--- src/rtl/wrapper_stim_pkg.sv ---
// wrapper_stim_pkg: shared definitions for the wrapper stimulus sequencer.
// Holds the replay FSM state encoding, the field layout of a packed
// schedule entry {hold, PB, DIP}, and a constant clog2 helper used to size
// addresses and FIFO pointers.
package wrapper_stim_pkg;

  typedef enum logic [1:0] {
    ST_IDLE = 2'd0,
    ST_HOLD = 2'd1,
    ST_DONE = 2'd2
  } state_t;

  // The DIP field always sits at the bottom of a schedule entry.
  localparam int DIP_LSB = 0;

  function automatic int clog2(input int value);
    int result;
    result = 0;
    for (int i = 0; i < 31; i++) begin
      if ((1 << i) < value) result = i + 1;
    end
    return result;
  endfunction

  function automatic int pbLsb(input int nDips);
    return nDips;
  endfunction

  function automatic int holdLsb(input int nDips, input int nPbs);
    return nDips + nPbs;
  endfunction

endpackage

--- src/rtl/stim_fifo.sv ---
// stim_fifo: small synchronous FIFO used for console input and for console
// output capture. Pointers carry one extra wrap bit so full and empty can
// be told apart. A push into a full FIFO is still accepted when a pop
// happens on the same edge, because that pop frees the slot being written.
module stim_fifo
  import wrapper_stim_pkg::*;
#(
  parameter int WIDTH = 8,
  parameter int DEPTH = 8
) (
  input  logic             i_clk,
  input  logic             i_rstN,
  input  logic             i_push,
  input  logic [WIDTH-1:0] i_din,
  input  logic             i_pop,
  output logic [WIDTH-1:0] o_dout,
  output logic             o_full,
  output logic             o_empty
);

  localparam int AW = clog2(DEPTH);

  logic [WIDTH-1:0] r_mem [DEPTH];
  logic [AW:0]      r_wrPtr;
  logic [AW:0]      r_rdPtr;
  logic             w_popOk;
  logic             w_pushOk;

  assign o_empty  = (r_wrPtr == r_rdPtr);
  assign o_full   = (r_wrPtr[AW-1:0] == r_rdPtr[AW-1:0]) && (r_wrPtr[AW] != r_rdPtr[AW]);
  assign w_popOk  = i_pop && !o_empty;
  assign w_pushOk = i_push && (!o_full || w_popOk);
  assign o_dout   = r_mem[r_rdPtr[AW-1:0]];

  // Storage has no reset; only slots behind the write pointer are ever read.
  always_ff @(posedge i_clk) begin
    if (w_pushOk) r_mem[r_wrPtr[AW-1:0]] <= i_din;
  end

  // Pointer advance; both pointers wrap naturally through the extra bit.
  always_ff @(posedge i_clk or negedge i_rstN) begin
    if (!i_rstN) begin
      r_wrPtr <= '0;
      r_rdPtr <= '0;
    end else begin
      if (w_pushOk) r_wrPtr <= r_wrPtr + (AW+1)'(1);
      if (w_popOk)  r_rdPtr <= r_rdPtr + (AW+1)'(1);
    end
  end

endmodule

--- src/rtl/wrapper_stim_seq.sv ---
// wrapper_stim_seq: stimulus and monitor engine for a Wrapper-class DUT.
// Replays a programmed table of DIP/PB steps, each held for max(hold,1)
// cycles, feeds console input bytes to the DUT through a valid/ack FIFO and
// captures console output bytes through a ready/valid FIFO.
// Optional build macro WRAPPER_STIM_LOOP_EN adds a LOOP input that restarts
// the schedule from step 0 after the last step, pulsing DONE once per pass.
module wrapper_stim_seq
  import wrapper_stim_pkg::*;
#(
  parameter int N_DIPs    = 16,
  parameter int N_PBs     = 4,
  parameter int N_STEPS   = 8,
  parameter int DLY_W     = 16,
  parameter int IN_DEPTH  = 8,
  parameter int OUT_DEPTH = 8
) (
  input  logic                             CLK,
  input  logic                             RESETn,
  input  logic                             TBL_WE,
  input  logic [clog2(N_STEPS)-1:0]        TBL_ADDR,
  input  logic [N_DIPs+N_PBs+DLY_W-1:0]    TBL_DATA,
  input  logic [clog2(N_STEPS):0]          STEP_COUNT,
  input  logic                             START,
  input  logic                             ABORT,
`ifdef WRAPPER_STIM_LOOP_EN
  input  logic                             LOOP,
`endif
  output logic [N_DIPs-1:0]                DIP,
  output logic [N_PBs-1:0]                 PB,
  output logic                             BUSY,
  output logic                             DONE,
  input  logic                             CIN_PUSH,
  input  logic [7:0]                       CIN_BYTE,
  output logic [7:0]                       CONSOLE_IN,
  output logic                             CONSOLE_IN_valid,
  input  logic                             CONSOLE_IN_ack,
  input  logic [7:0]                       CONSOLE_OUT,
  input  logic                             CONSOLE_OUT_valid,
  output logic                             CONSOLE_OUT_ready,
  input  logic                             COUT_POP,
  output logic [7:0]                       COUT_BYTE,
  output logic                             COUT_EMPTY,
  output logic                             CIN_OVF
);

  localparam int SW       = clog2(N_STEPS);
  localparam int TW       = N_DIPs + N_PBs + DLY_W;
  localparam int PB_LSB   = pbLsb(N_DIPs);
  localparam int HOLD_LSB = holdLsb(N_DIPs, N_PBs);

  logic [TW-1:0]     r_table [N_STEPS];
  state_t            r_state;
  logic [SW-1:0]     r_stepIdx;
  logic [DLY_W-1:0]  r_cnt;
  logic [N_DIPs-1:0] r_dip;
  logic [N_PBs-1:0]  r_pb;
  logic              r_busy;
  logic              r_done;
  logic              r_cinOvf;

  logic              w_expire;
  logic              w_lastStep;
  logic [TW-1:0]     w_loadEntry;
  logic              w_cinFull;
  logic              w_cinEmpty;
  logic              w_cinPop;
  logic              w_coutFull;

  // A count of 1 or 0 means the current step is on its final visible cycle,
  // which is how a hold of zero ends up shown for a single cycle.
  assign w_expire   = (r_cnt <= DLY_W'(1));
  assign w_lastStep = (({1'b0, r_stepIdx} + (SW+1)'(1)) >= STEP_COUNT)
                    || (r_stepIdx == SW'(N_STEPS - 1));
  assign w_loadEntry = ((r_state == ST_HOLD) && !w_lastStep)
                     ? r_table[r_stepIdx + SW'(1)]
                     : r_table[0];

  assign DIP  = r_dip;
  assign PB   = r_pb;
  assign BUSY = r_busy;
  assign DONE = r_done;

  // Schedule table is host-writable only while no replay is running.
  always_ff @(posedge CLK) begin
    if (TBL_WE && !r_busy) r_table[TBL_ADDR] <= TBL_DATA;
  end

  // Replay FSM: loads steps back-to-back, pulses DONE at the end of a pass,
  // and lets ABORT return to idle from anywhere with outputs frozen.
  always_ff @(posedge CLK or negedge RESETn) begin
    if (!RESETn) begin
      r_state   <= ST_IDLE;
      r_stepIdx <= '0;
      r_cnt     <= '0;
      r_dip     <= '0;
      r_pb      <= '0;
      r_busy    <= 1'b0;
      r_done    <= 1'b0;
    end else begin
      r_done <= 1'b0;
      if (ABORT) begin
        r_state <= ST_IDLE;
        r_busy  <= 1'b0;
      end else begin
        case (r_state)
          ST_IDLE: begin
            if (START) begin
              if (STEP_COUNT != '0) begin
                r_dip     <= w_loadEntry[DIP_LSB +: N_DIPs];
                r_pb      <= w_loadEntry[PB_LSB +: N_PBs];
                r_cnt     <= w_loadEntry[HOLD_LSB +: DLY_W];
                r_stepIdx <= '0;
                r_busy    <= 1'b1;
                r_state   <= ST_HOLD;
              end else begin
                r_done  <= 1'b1;
                r_state <= ST_DONE;
              end
            end
          end
          ST_HOLD: begin
            if (w_expire) begin
              if (!w_lastStep) begin
                r_dip     <= w_loadEntry[DIP_LSB +: N_DIPs];
                r_pb      <= w_loadEntry[PB_LSB +: N_PBs];
                r_cnt     <= w_loadEntry[HOLD_LSB +: DLY_W];
                r_stepIdx <= r_stepIdx + SW'(1);
              end
`ifdef WRAPPER_STIM_LOOP_EN
              else if (LOOP) begin
                r_dip     <= w_loadEntry[DIP_LSB +: N_DIPs];
                r_pb      <= w_loadEntry[PB_LSB +: N_PBs];
                r_cnt     <= w_loadEntry[HOLD_LSB +: DLY_W];
                r_stepIdx <= '0;
                r_done    <= 1'b1;
              end
`endif
              else begin
                r_busy  <= 1'b0;
                r_done  <= 1'b1;
                r_state <= ST_DONE;
              end
            end else begin
              r_cnt <= r_cnt - DLY_W'(1);
            end
          end
          ST_DONE: r_state <= ST_IDLE;
          default: r_state <= ST_IDLE;
        endcase
      end
    end
  end

  assign CONSOLE_IN_valid = !w_cinEmpty;
  assign w_cinPop         = CONSOLE_IN_ack && !w_cinEmpty;

  // Sticky overflow: a push was lost because the input FIFO was full and
  // nothing was popped on the same edge to make room.
  always_ff @(posedge CLK or negedge RESETn) begin
    if (!RESETn) begin
      r_cinOvf <= 1'b0;
    end else if (CIN_PUSH && w_cinFull && !w_cinPop) begin
      r_cinOvf <= 1'b1;
    end
  end

  assign CIN_OVF = r_cinOvf;

  stim_fifo #(.WIDTH(8), .DEPTH(IN_DEPTH)) u_cinFifo (
    .i_clk   (CLK),
    .i_rstN  (RESETn),
    .i_push  (CIN_PUSH),
    .i_din   (CIN_BYTE),
    .i_pop   (CONSOLE_IN_ack),
    .o_dout  (CONSOLE_IN),
    .o_full  (w_cinFull),
    .o_empty (w_cinEmpty)
  );

  assign CONSOLE_OUT_ready = !w_coutFull;

  stim_fifo #(.WIDTH(8), .DEPTH(OUT_DEPTH)) u_coutFifo (
    .i_clk   (CLK),
    .i_rstN  (RESETn),
    .i_push  (CONSOLE_OUT_valid),
    .i_din   (CONSOLE_OUT),
    .i_pop   (COUT_POP),
    .o_dout  (COUT_BYTE),
    .o_full  (w_coutFull),
    .o_empty (COUT_EMPTY)
  );

endmodule

--- config.mk ---
export PLATFORM = ihp-sg13g2
export DESIGN_NAME = wrapper_stim_seq
export DESIGN_NICKNAME = d
export VERILOG_FILES = /design/src/rtl/wrapper_stim_pkg.sv /design/src/rtl/stim_fifo.sv /design/src/rtl/wrapper_stim_seq.sv
export SDC_FILE = /design/constraint.sdc
export NUM_CORES = 1
export LEC_CHECK = 0
export ABC_CLOCK_PERIOD_IN_PS = 2400
export BUFFER_PORTS_ARGS = -buffer_cell sg13g2_buf_2
export CORE_ASPECT_RATIO = 2
export CORE_UTILIZATION = 45
export DETAILED_ROUTE_END_ITERATION = 8
export PLACE_DENSITY = 0.72
export SLEW_MARGIN = 20
export SYNTH_ARGS = -nofsm -noshare
export SYNTH_HDL_FRONTEND = slang
export SYNTH_HIERARCHICAL = 1
export SYNTH_SLANG_ARGS = --single-unit
--- constraint.sdc ---
create_clock -name CLK -period 2.4 [get_ports CLK]
set_clock_uncertainty 0.15 [all_clocks]
set_input_delay 0.48 -clock CLK [delete_from_list [all_inputs] [get_ports CLK]]
set_output_delay 0.48 -clock CLK [all_outputs]
set_load 0.005 [all_outputs]
==> summary.md, run 1 <==
| Metric | Value |
|---|---|
| Highest fanout seen on the critical path | `8` |
| Port Buf Inserts | `109` |
| Final Hold Slack | `between 100 and 150 ps` |
| Effective utilization at floorplan | `between 40% and 50%` |
| TritonCTS Buffers | `77` |
| Via count of the routed design | `14085` |
| Capturing element type of the critical path | `primary output` |
| Count of placed standard cells including taps | `approximately 2100` |
| Final estimated routing congestion in global placement | `0.536` |
| Achievable clock frequency | `474 MHz` |
| Master of the slowest instance on the critical path | `sg13g2_buf_1` |
| Inserted tap cell count | `0` |
| Post-cts gate resize count | `0` |
| Switching fraction of total power | `between 20 and 25%` |
| Nets | `2282` |
| Depth of the CTS H-tree | `4` |
| Clock tree from TritonCTS | `done` |
| Finished Cell Area | `around 49000 sq um` |
| Startpoint of the worst hold path | `DIP[3]$_DFFE_PN0P_` |
| Highest-count cells in the layout ignoring fill and taps | `sg13g2_dfrbpq_1, sg13g2_mux2_1, sg13g2_tiehi, sg13g2_buf_2, sg13g2_buf_1` |
| Initial antenna violation count | `0` |
| Worst Setup Path Type | `flip-flop to primary output` |
| Total power after layout | `28.5 mW` |
| Total Routed Length | `76.7 mm` |
| Fin util | `53.8%` |
| Part of the power in the clock network | `25.7%` |
| Net switching component of the power | `5.78 mW` |
| Finished Layout Cells | `2217` |
| Failing checks | `fanout limit` |
| Clock root cell | `sg13g2_buf_16` |
| Post-Synthesis Cell Area | `approximately 41000 sq um` |
| Total clock sinks | `476` |
| First-pass iteration count of the detailed router | `4` |
| End of the critical path | `COUT_BYTE[1]` |
| Arrival time of the worst setup path | `1480 ps` |
| Synth-to-Final Area Change | `18.4%` |
| Portion of the post-synthesis area used by sequential elements | `56.9%` |
| Top cell family by delay on the critical path | `buffers and inverters` |
| Number of max-fanout violations in the final report | `1` |
| Final Max Tran Viols | `0` |
| Synth Instances | `roughly 1600` |
| Standard cell area after detailed placement | `44900 sq um` |
| I/O pin count | `110` |
| IR Drop Worst-Case VDD | `~14 mV` |
| Die Y | `462 um` |
| Floorplan die area | `115000 sq um` |
| WP buf/inv | `2` |
| CTS Hold Bufs | `0` |
| Number of rows in the core area | `112` |
| Max-Cap Viols | `0` |
| Count of cells along the worst register-to-register path | `11` |
| Placement-stage worst setup slack | `252 ps` |
| Largest net degree at the start of global routing | `17` |
| Time the worst path needs with I/O delays and setup | `between 2000 and 2500 ps` |
| Final critical-path share of the clock period | `87.9%` |
| Detail-routed via count per cell | `6.35` |
| Flop-to-flop setup slack | `between 200 and 300 ps` |
| Number of synthesis warnings | `5` |
| Largest stage delay on the critical path | `about 380 ps` |
| Outcome | `finished, violations left` |
| Most common cell after layout, fill and taps aside | `sg13g2_dfrbpq_1` |
| Share of post-route cells with drive strength above 1 | `11.4%` |
| Number of antenna-violating nets in the routed design | `0` |
| Total negative slack | `0 ps` |
| GRT Total Usage | `8.73%` |
| Part of the total power dissipated in combinational logic | `20.1%` |
| Launch point of the critical path | `u_coutFifo/r_rdPtr[0]$_DFFE_PN0P_` |
| Routed WL per cell | `between 30 and 40 um` |
| Transition at the pin with the smallest max-transition slack | `765 ps` |
| Horizontal extent of the die | `roughly 250 um` |
| Number of unique standard cell types used by synthesis | `38` |
| Congestion Overflow GR | `0` |
| Detail Placement HPWL | `58.1 mm` |
| Max_slew headroom | `69.5%` |
| Clk Latency, worst-skew pair | `320 ps` |
| Critical path startpoint category | `flip-flop` |
| Number of hold violations in the final report | `0` |
| Power per standard cell area | `588 nW/um^2` |
| RSZ-0062 raised after global routing | `false` |
| Number of filler cells placed in the layout | `4569` |
| Syn avg cell area | `roughly 26 sq um` |
| Slack of the critical path | `291 ps` |
| Number of buffers added for setup after CTS | `0` |
| Area of the core region | `90200 sq um` |
| Detailed-route DRC error count | `0` |
| #FFs+latches synth | `between 400 and 500` |
| Origin of the critical flop-to-flop path | `r_stepIdx[1]$_DFFE_PN0P_` |
| Terminus of the critical flop-to-flop path | `PB[1]$_DFFE_PN0P_` |
| Sequential cell fraction of total power | `~54%` |
| Setup-failing EPs final | `0` |
| Antenna Cells | `0` |
| Global-route wire length before repair | `between 100 and 150 mm` |
| Number of DRC markers after the initial detailed-route iteration | `812` |
| Worst Path Required | `1770 ps` |
| Depth of the critical timing path with buffers and inverters included | `4` |
| Design internal power | `22.8 mW` |
| Leakage | `2970 nW` |
| Worst path cell trace | `buf_1 -> mux4_1 -> mux2_1 -> buf_2` |
| Number of global-route vias before repair | `14606` |
| Maximum count of clock buffers along a single path | `3` |
| Path class of the lowest-slack min-delay path | `flip-flop to flip-flop` |
| Clock slew at the register clock pins of the worst setup and hold paths | `20 ps` |
[worst min-delay path: stages (launching register included)]
cell and delay [ps]:
sg13g2_dfrbpq_1 180, sg13g2_nand2b_1 40, sg13g2_o21ai_1 40
[worst min path at each step]
stage	end	slack [ps]	cells past startpoint
floorplan	DIP[8]$_DFFE_PN0P_	120	2
global placement	DIP[9]$_DFFE_PN0P_	140	2
detailed placement	DIP[6]$_DFFE_PN0P_	130	2
CTS	DIP[11]$_DFFE_PN0P_	150	2
global route	DIP[11]$_DFFE_PN0P_	160	2
finish	DIP[3]$_DFFE_PN0P_	150	2
[per-layer routing]
metal   part of all wire, %  track usage [%]  vias up  routed length (um)
Metal5                0.031                0        -                  24
Metal4                  2.7            0.171        2                2080
Metal3                   37             11.3      279               28000
Metal2                   61             24.8     6676               46600
Metal1                    -                -     7128                   -
[synth_stat cells (all sizes together)]
cell    count  area share (%)
nor2       33            0.61
and3        3           0.093
nor3       13            0.29
and2        9            0.20
a221oi      5            0.18
nand4      14            0.37
or4         4            0.14
nor2b      33            0.73
or2         4           0.093
mux4       99             9.2
xor2        5            0.18
nor4        5            0.21
and4        1           0.035
nand2      45            0.81
buf       148             3.5
dfrbpq    476              57
nand3b      5            0.15
tiehi       3           0.053
o21ai      65             1.4
inv        14            0.19
a21o       12            0.37
a22oi      15            0.40
a21oi      46             1.1
nand2b     27            0.60
or3         1           0.031
nand3      19            0.42
mux2      477              21
xnor2      16            0.57
[area by class of cell]
type                       instances  area [sq um]  share of cell area [%]
clock buffer                      81          3670                    7.57
timing repair buffer             273          2300                    4.75
multi-input combinational        956         16100                    33.2
inverter                          14          76.2                   0.157
clock inverter                     1          10.9                  0.0224
tie                              416          3020                    6.22
sequential                       476         23300                    48.0
[power groups by stage]
stage | clock network (mW) | logic [mW] | registers (mW)
after floorplan | 0 | 4.55 | 15.0
after global placement | 0 | 5.60 | 15.5
after CTS | 7.40 | 5.76 | 15.5
final | 7.32 | 5.72 | 15.5
after detailed placement | 0 | 5.71 | 15.6
after global routing | 7.69 | 6.18 | 15.7
[logic make-up (layout without fill, tap and decap cells)]
| family | Yosys count | in the layout | share of synthesized area, % |
|---|---|---|---|
| multiplexers | 576 | 576 | 30.4 |
| flip-flops | 476 | 476 | 56.9 |
| buffers and inverters | 162 | 369 | 3.69 |
| XOR/XNOR | 21 | 21 | 0.744 |
| AO/OA/AOI/OAI | 143 | 143 | 3.48 |
| other | 3 | 416 | 0.0531 |
| AND/OR/NAND/NOR | 216 | 216 | 4.79 |
[state kept, by name, summed over array words and instances (netlist names), 16 cells and up]
| signal | flops |
|---|---|
| u_cinFifo/r_mem | 64 |
| u_coutFifo/r_mem | 64 |
| DIP | 16 |
| r_table | 288 |
| r_cnt | 16 |
(Power assumes the default switching activity.)
==> run 2: changes to the inputs <==
Settings changed: ABC_CLOCK_PERIOD_IN_PS 2400 to 2200, CORE_MARGIN set to 20.
Clock period 2.4 ns to 2.2 ns, I/O delays scaled along.
==> run 2 against run 1 <==
The run still ends with fanout limit unresolved. Critical path depth is the same. Clock power is 9.3% higher. Via count decreased by 1.0%. First-iteration DRC count is 18% lower. Combinational power is 9.4% higher. Sequential share of layout area hardly changed. Largest cell class unchanged.
==> summary.md, run 2 (synthesized netlist as in run 1, its figures left out) <==
| Metric | Value |
|---|---|
| Total negative slack | `0 ps (unchanged)` |
| Worst path cell trace | `buf_1 -> mux4_1 -> mux2_1 -> buf_2` |
| Via count of the routed design | `13944 (-1.0%)` |
| Final Max Tran Viols | `0 (unchanged)` |
| Capturing element type of the critical path | `primary output` |
| Path class of the lowest-slack min-delay path | `flip-flop to flip-flop` |
| Metal3 global-route usage | `11.1% (-0.16 points)` |
| Number of buffers added for setup after CTS | `0 (unchanged)` |
| Clk Latency, worst-skew pair | `320 ps (about the same)` |
| Port Buf Inserts | `109 (unchanged)` |
| Transition at the pin with the smallest max-transition slack | `711 ps (-54.2 ps)` |
| Number of filler cells placed in the layout | `4627 (+1.3%)` |
| Total power after layout | `31.2 mW (+9.2%)` |
| Area of combinational cells with multiple inputs | `16100 sq um (unchanged)` |
| Outcome | `finished, violations left` |
| Final critical-path share of the clock period | `between 90% and 100%` |
| Total Routed Length | `76.8 mm (+0.16%)` |
| Slack of the critical path | `162 ps (-128 ps)` |
| Flip-flop count of the largest register after layout | `288 (unchanged)` |
| Clock tree from TritonCTS | `done` |
| Number of max-fanout violations in the final report | `1 (unchanged)` |
| Clock slew at the register clock pins of the worst setup and hold paths | `20 ps (about the same)` |
| Detail Placement HPWL | `57.9 mm (-0.26%)` |
| Number of hold violations in the final report | `0 (unchanged)` |
| Worst Hold Path EP | `DIP[14]$_DFFE_PN0P_` |
| GR Metal4 Demand/Resource | `0.341% (+0.17 points)` |
| Origin of the critical flop-to-flop path | `r_cnt[2]$_DFFE_PN0P_` |
| Placement-stage worst setup slack | `165 ps (-86.9 ps)` |
| TritonCTS Buffers | `77 (unchanged)` |
| Worst Path Required | `1610 ps (-160 ps)` |
| Die Y | `467 um (+1.1%)` |
| Initial antenna violation count | `0 (unchanged)` |
| Fin util | `53.8% (about the same)` |
| Number of DRC markers after the initial detailed-route iteration | `666 (-18%)` |
| Final estimated routing congestion in global placement | `0.537 (+0.35%)` |
| Area of the core region | `90200 sq um (unchanged)` |
| Arrival time of the worst setup path | `1450 ps (-30 ps)` |
| Maximum count of clock buffers along a single path | `3 (unchanged)` |
| Most common cell after layout, fill and taps aside | `sg13g2_dfrbpq_1` |
| Terminus of the critical flop-to-flop path | `r_cnt[9]$_DFFE_PN0P_` |
| Largest stage delay on the critical path | `320 ps (-60 ps)` |
| Synth-to-Final Area Change | `18.5% (about the same)` |
| Grt peak-use layer | `Metal2` |
| Share of post-route cells with drive strength above 1 | `12.5% (+1.1 points)` |
| Startpoint of the worst hold path | `DIP[14]$_DFFE_PN0P_` |
| Critical path startpoint category | `flip-flop` |
| Flop-to-flop setup slack | `290 ps (about the same)` |
| Number of antenna-violating nets in the routed design | `0 (unchanged)` |
| Register Area | `23300 sq um (unchanged)` |
| I/O pin count | `110 (unchanged)` |
| GRT Total Usage | `8.55% (-0.19 points)` |
| RSZ-0062 raised after global routing | `false` |
| Setup-failing EPs final | `0 (unchanged)` |
| Master of the slowest instance on the critical path | `sg13g2_mux4_1` |
| Floorplan die area | `118000 sq um (+3.1%)` |
| Register ranked first by flip-flop count | `r_table` |
| First-pass iteration count of the detailed router | `5 (+1)` |
| Max-Cap Viols | `0 (unchanged)` |
| Time the worst path needs with I/O delays and setup | `2040 ps` |
| Global-route wire length before repair | `116 mm (+1.0%)` |
| Total clock sinks | `476 (unchanged)` |
| Worst Setup Path Type | `flip-flop to primary output` |
| Clock root cell | `sg13g2_buf_16` |
| Failing checks | `fanout limit` |
| Leakage | `2950 nW (-0.45%)` |
| Highest-count cells in the layout ignoring fill and taps | `sg13g2_dfrbpq_1, sg13g2_mux2_1, sg13g2_tiehi, sg13g2_buf_2, sg13g2_mux4_1` |
| Power per standard cell area | `642 nW/um^2 (+9.1%)` |
| Routed WL per cell | `34.7 um (+0.29%)` |
| Depth of the CTS H-tree | `4 (unchanged)` |
| Max_slew headroom | `71.7% (+2.2 points)` |
| Largest net degree at the start of global routing | `17 (unchanged)` |
| Inserted tap cell count | `0 (unchanged)` |
| Congestion Overflow GR | `0 (unchanged)` |
| IR Drop Worst-Case VDD | `9.14 mV (-34%)` |
| Detail-routed via count per cell | `6.30 (-0.87%)` |
| WHS Path Cells | `2 (unchanged)` |
| Highest fanout seen on the critical path | `7 (-1)` |
| Effective utilization at floorplan | `45.4% (unchanged)` |
| Horizontal extent of the die | `253 um (+2.0%)` |
| Detailed-route DRC error count | `0 (unchanged)` |
| Number of rows in the core area | `112 (unchanged)` |
| Number of global-route vias before repair | `14907 (+2.1%)` |
| Nets | `2279 (-0.13%)` |
| Achievable clock frequency | `491 MHz` |
| Count of cells along the worst register-to-register path | `8 (-3)` |
| CTS Hold Bufs | `0 (unchanged)` |
| Metal2 layer usage reported by global route | `24.3% (-0.54 points)` |
| Post-cts gate resize count | `0 (unchanged)` |
| Antenna Cells | `0 (unchanged)` |
-- run 2: cell types whose count changed in the layout (fill, tap and decap cells not counted) --
cell          before  now
sg13g2_buf_2     141  164
sg13g2_buf_4       7    8
sg13g2_buf_1     124   97
-- run 2: worst max path at each step --
stage	endpoint	slack (ps)	startpoint	cells after the start
after global routing	COUT_BYTE[6]	30	u_coutFifo/r_rdPtr[0]$_DFFE_PN0P_	4
after CTS	CONSOLE_IN[6]	4	u_cinFifo/r_rdPtr[1]$_DFFE_PN0P_	5
after global placement	r_table[1][34]$_DFFE_PP_	230	TBL_WE	7
after floorplan	r_cnt[13]$_DFFE_PN0P_	530	STEP_COUNT[1]	9
after detailed placement	r_table[0][35]$_DFFE_PP_	160	TBL_WE	7
final	COUT_BYTE[1]	160	u_coutFifo/r_rdPtr[0]$_DFFE_PN0P_	4
-- run 2: per-stage QoR --
stage	cell area, sq um	hold slack, ps	instances
finish	48600	142	2214
global route	48600	136	2214
CTS	48600	130	2214
detailed placement	44900	144	2132
global placement	44900	137	2132
floorplan	44000	124	2010
-- run 2: power by group --
group	internal (mW)	switching, mW
registers	15.6	1.27
clock network	5.35	2.65
logic	3.86	2.40
-- run 2: area by class of cell --
cell class	count	share of cell area (%)
Timing Repair Buffer	270	4.80
Sequential cell	476	48.0
Multi-Input combinational cell	956	33.2
Inverter	14	0.157
Clock inverter	1	0.0224
Tie cell	416	6.22
Clock buffer	81	7.57
-- run 2: critical path: cells and delay by family, from the launching register on --
kind	cells	cell delay [ps]
buffers and inverters	2	380
DFF	1	290
muxes	2	460
-- run 2: layer usage --
| metal | up-vias | wire length, um |
|---|---|---|
| Metal1 | 7128 | - |
| Metal3 | 306 | 27900 |
| Metal5 | - | 50 |
| Metal4 | 10 | 2580 |
| Metal2 | 6500 | 46300 |
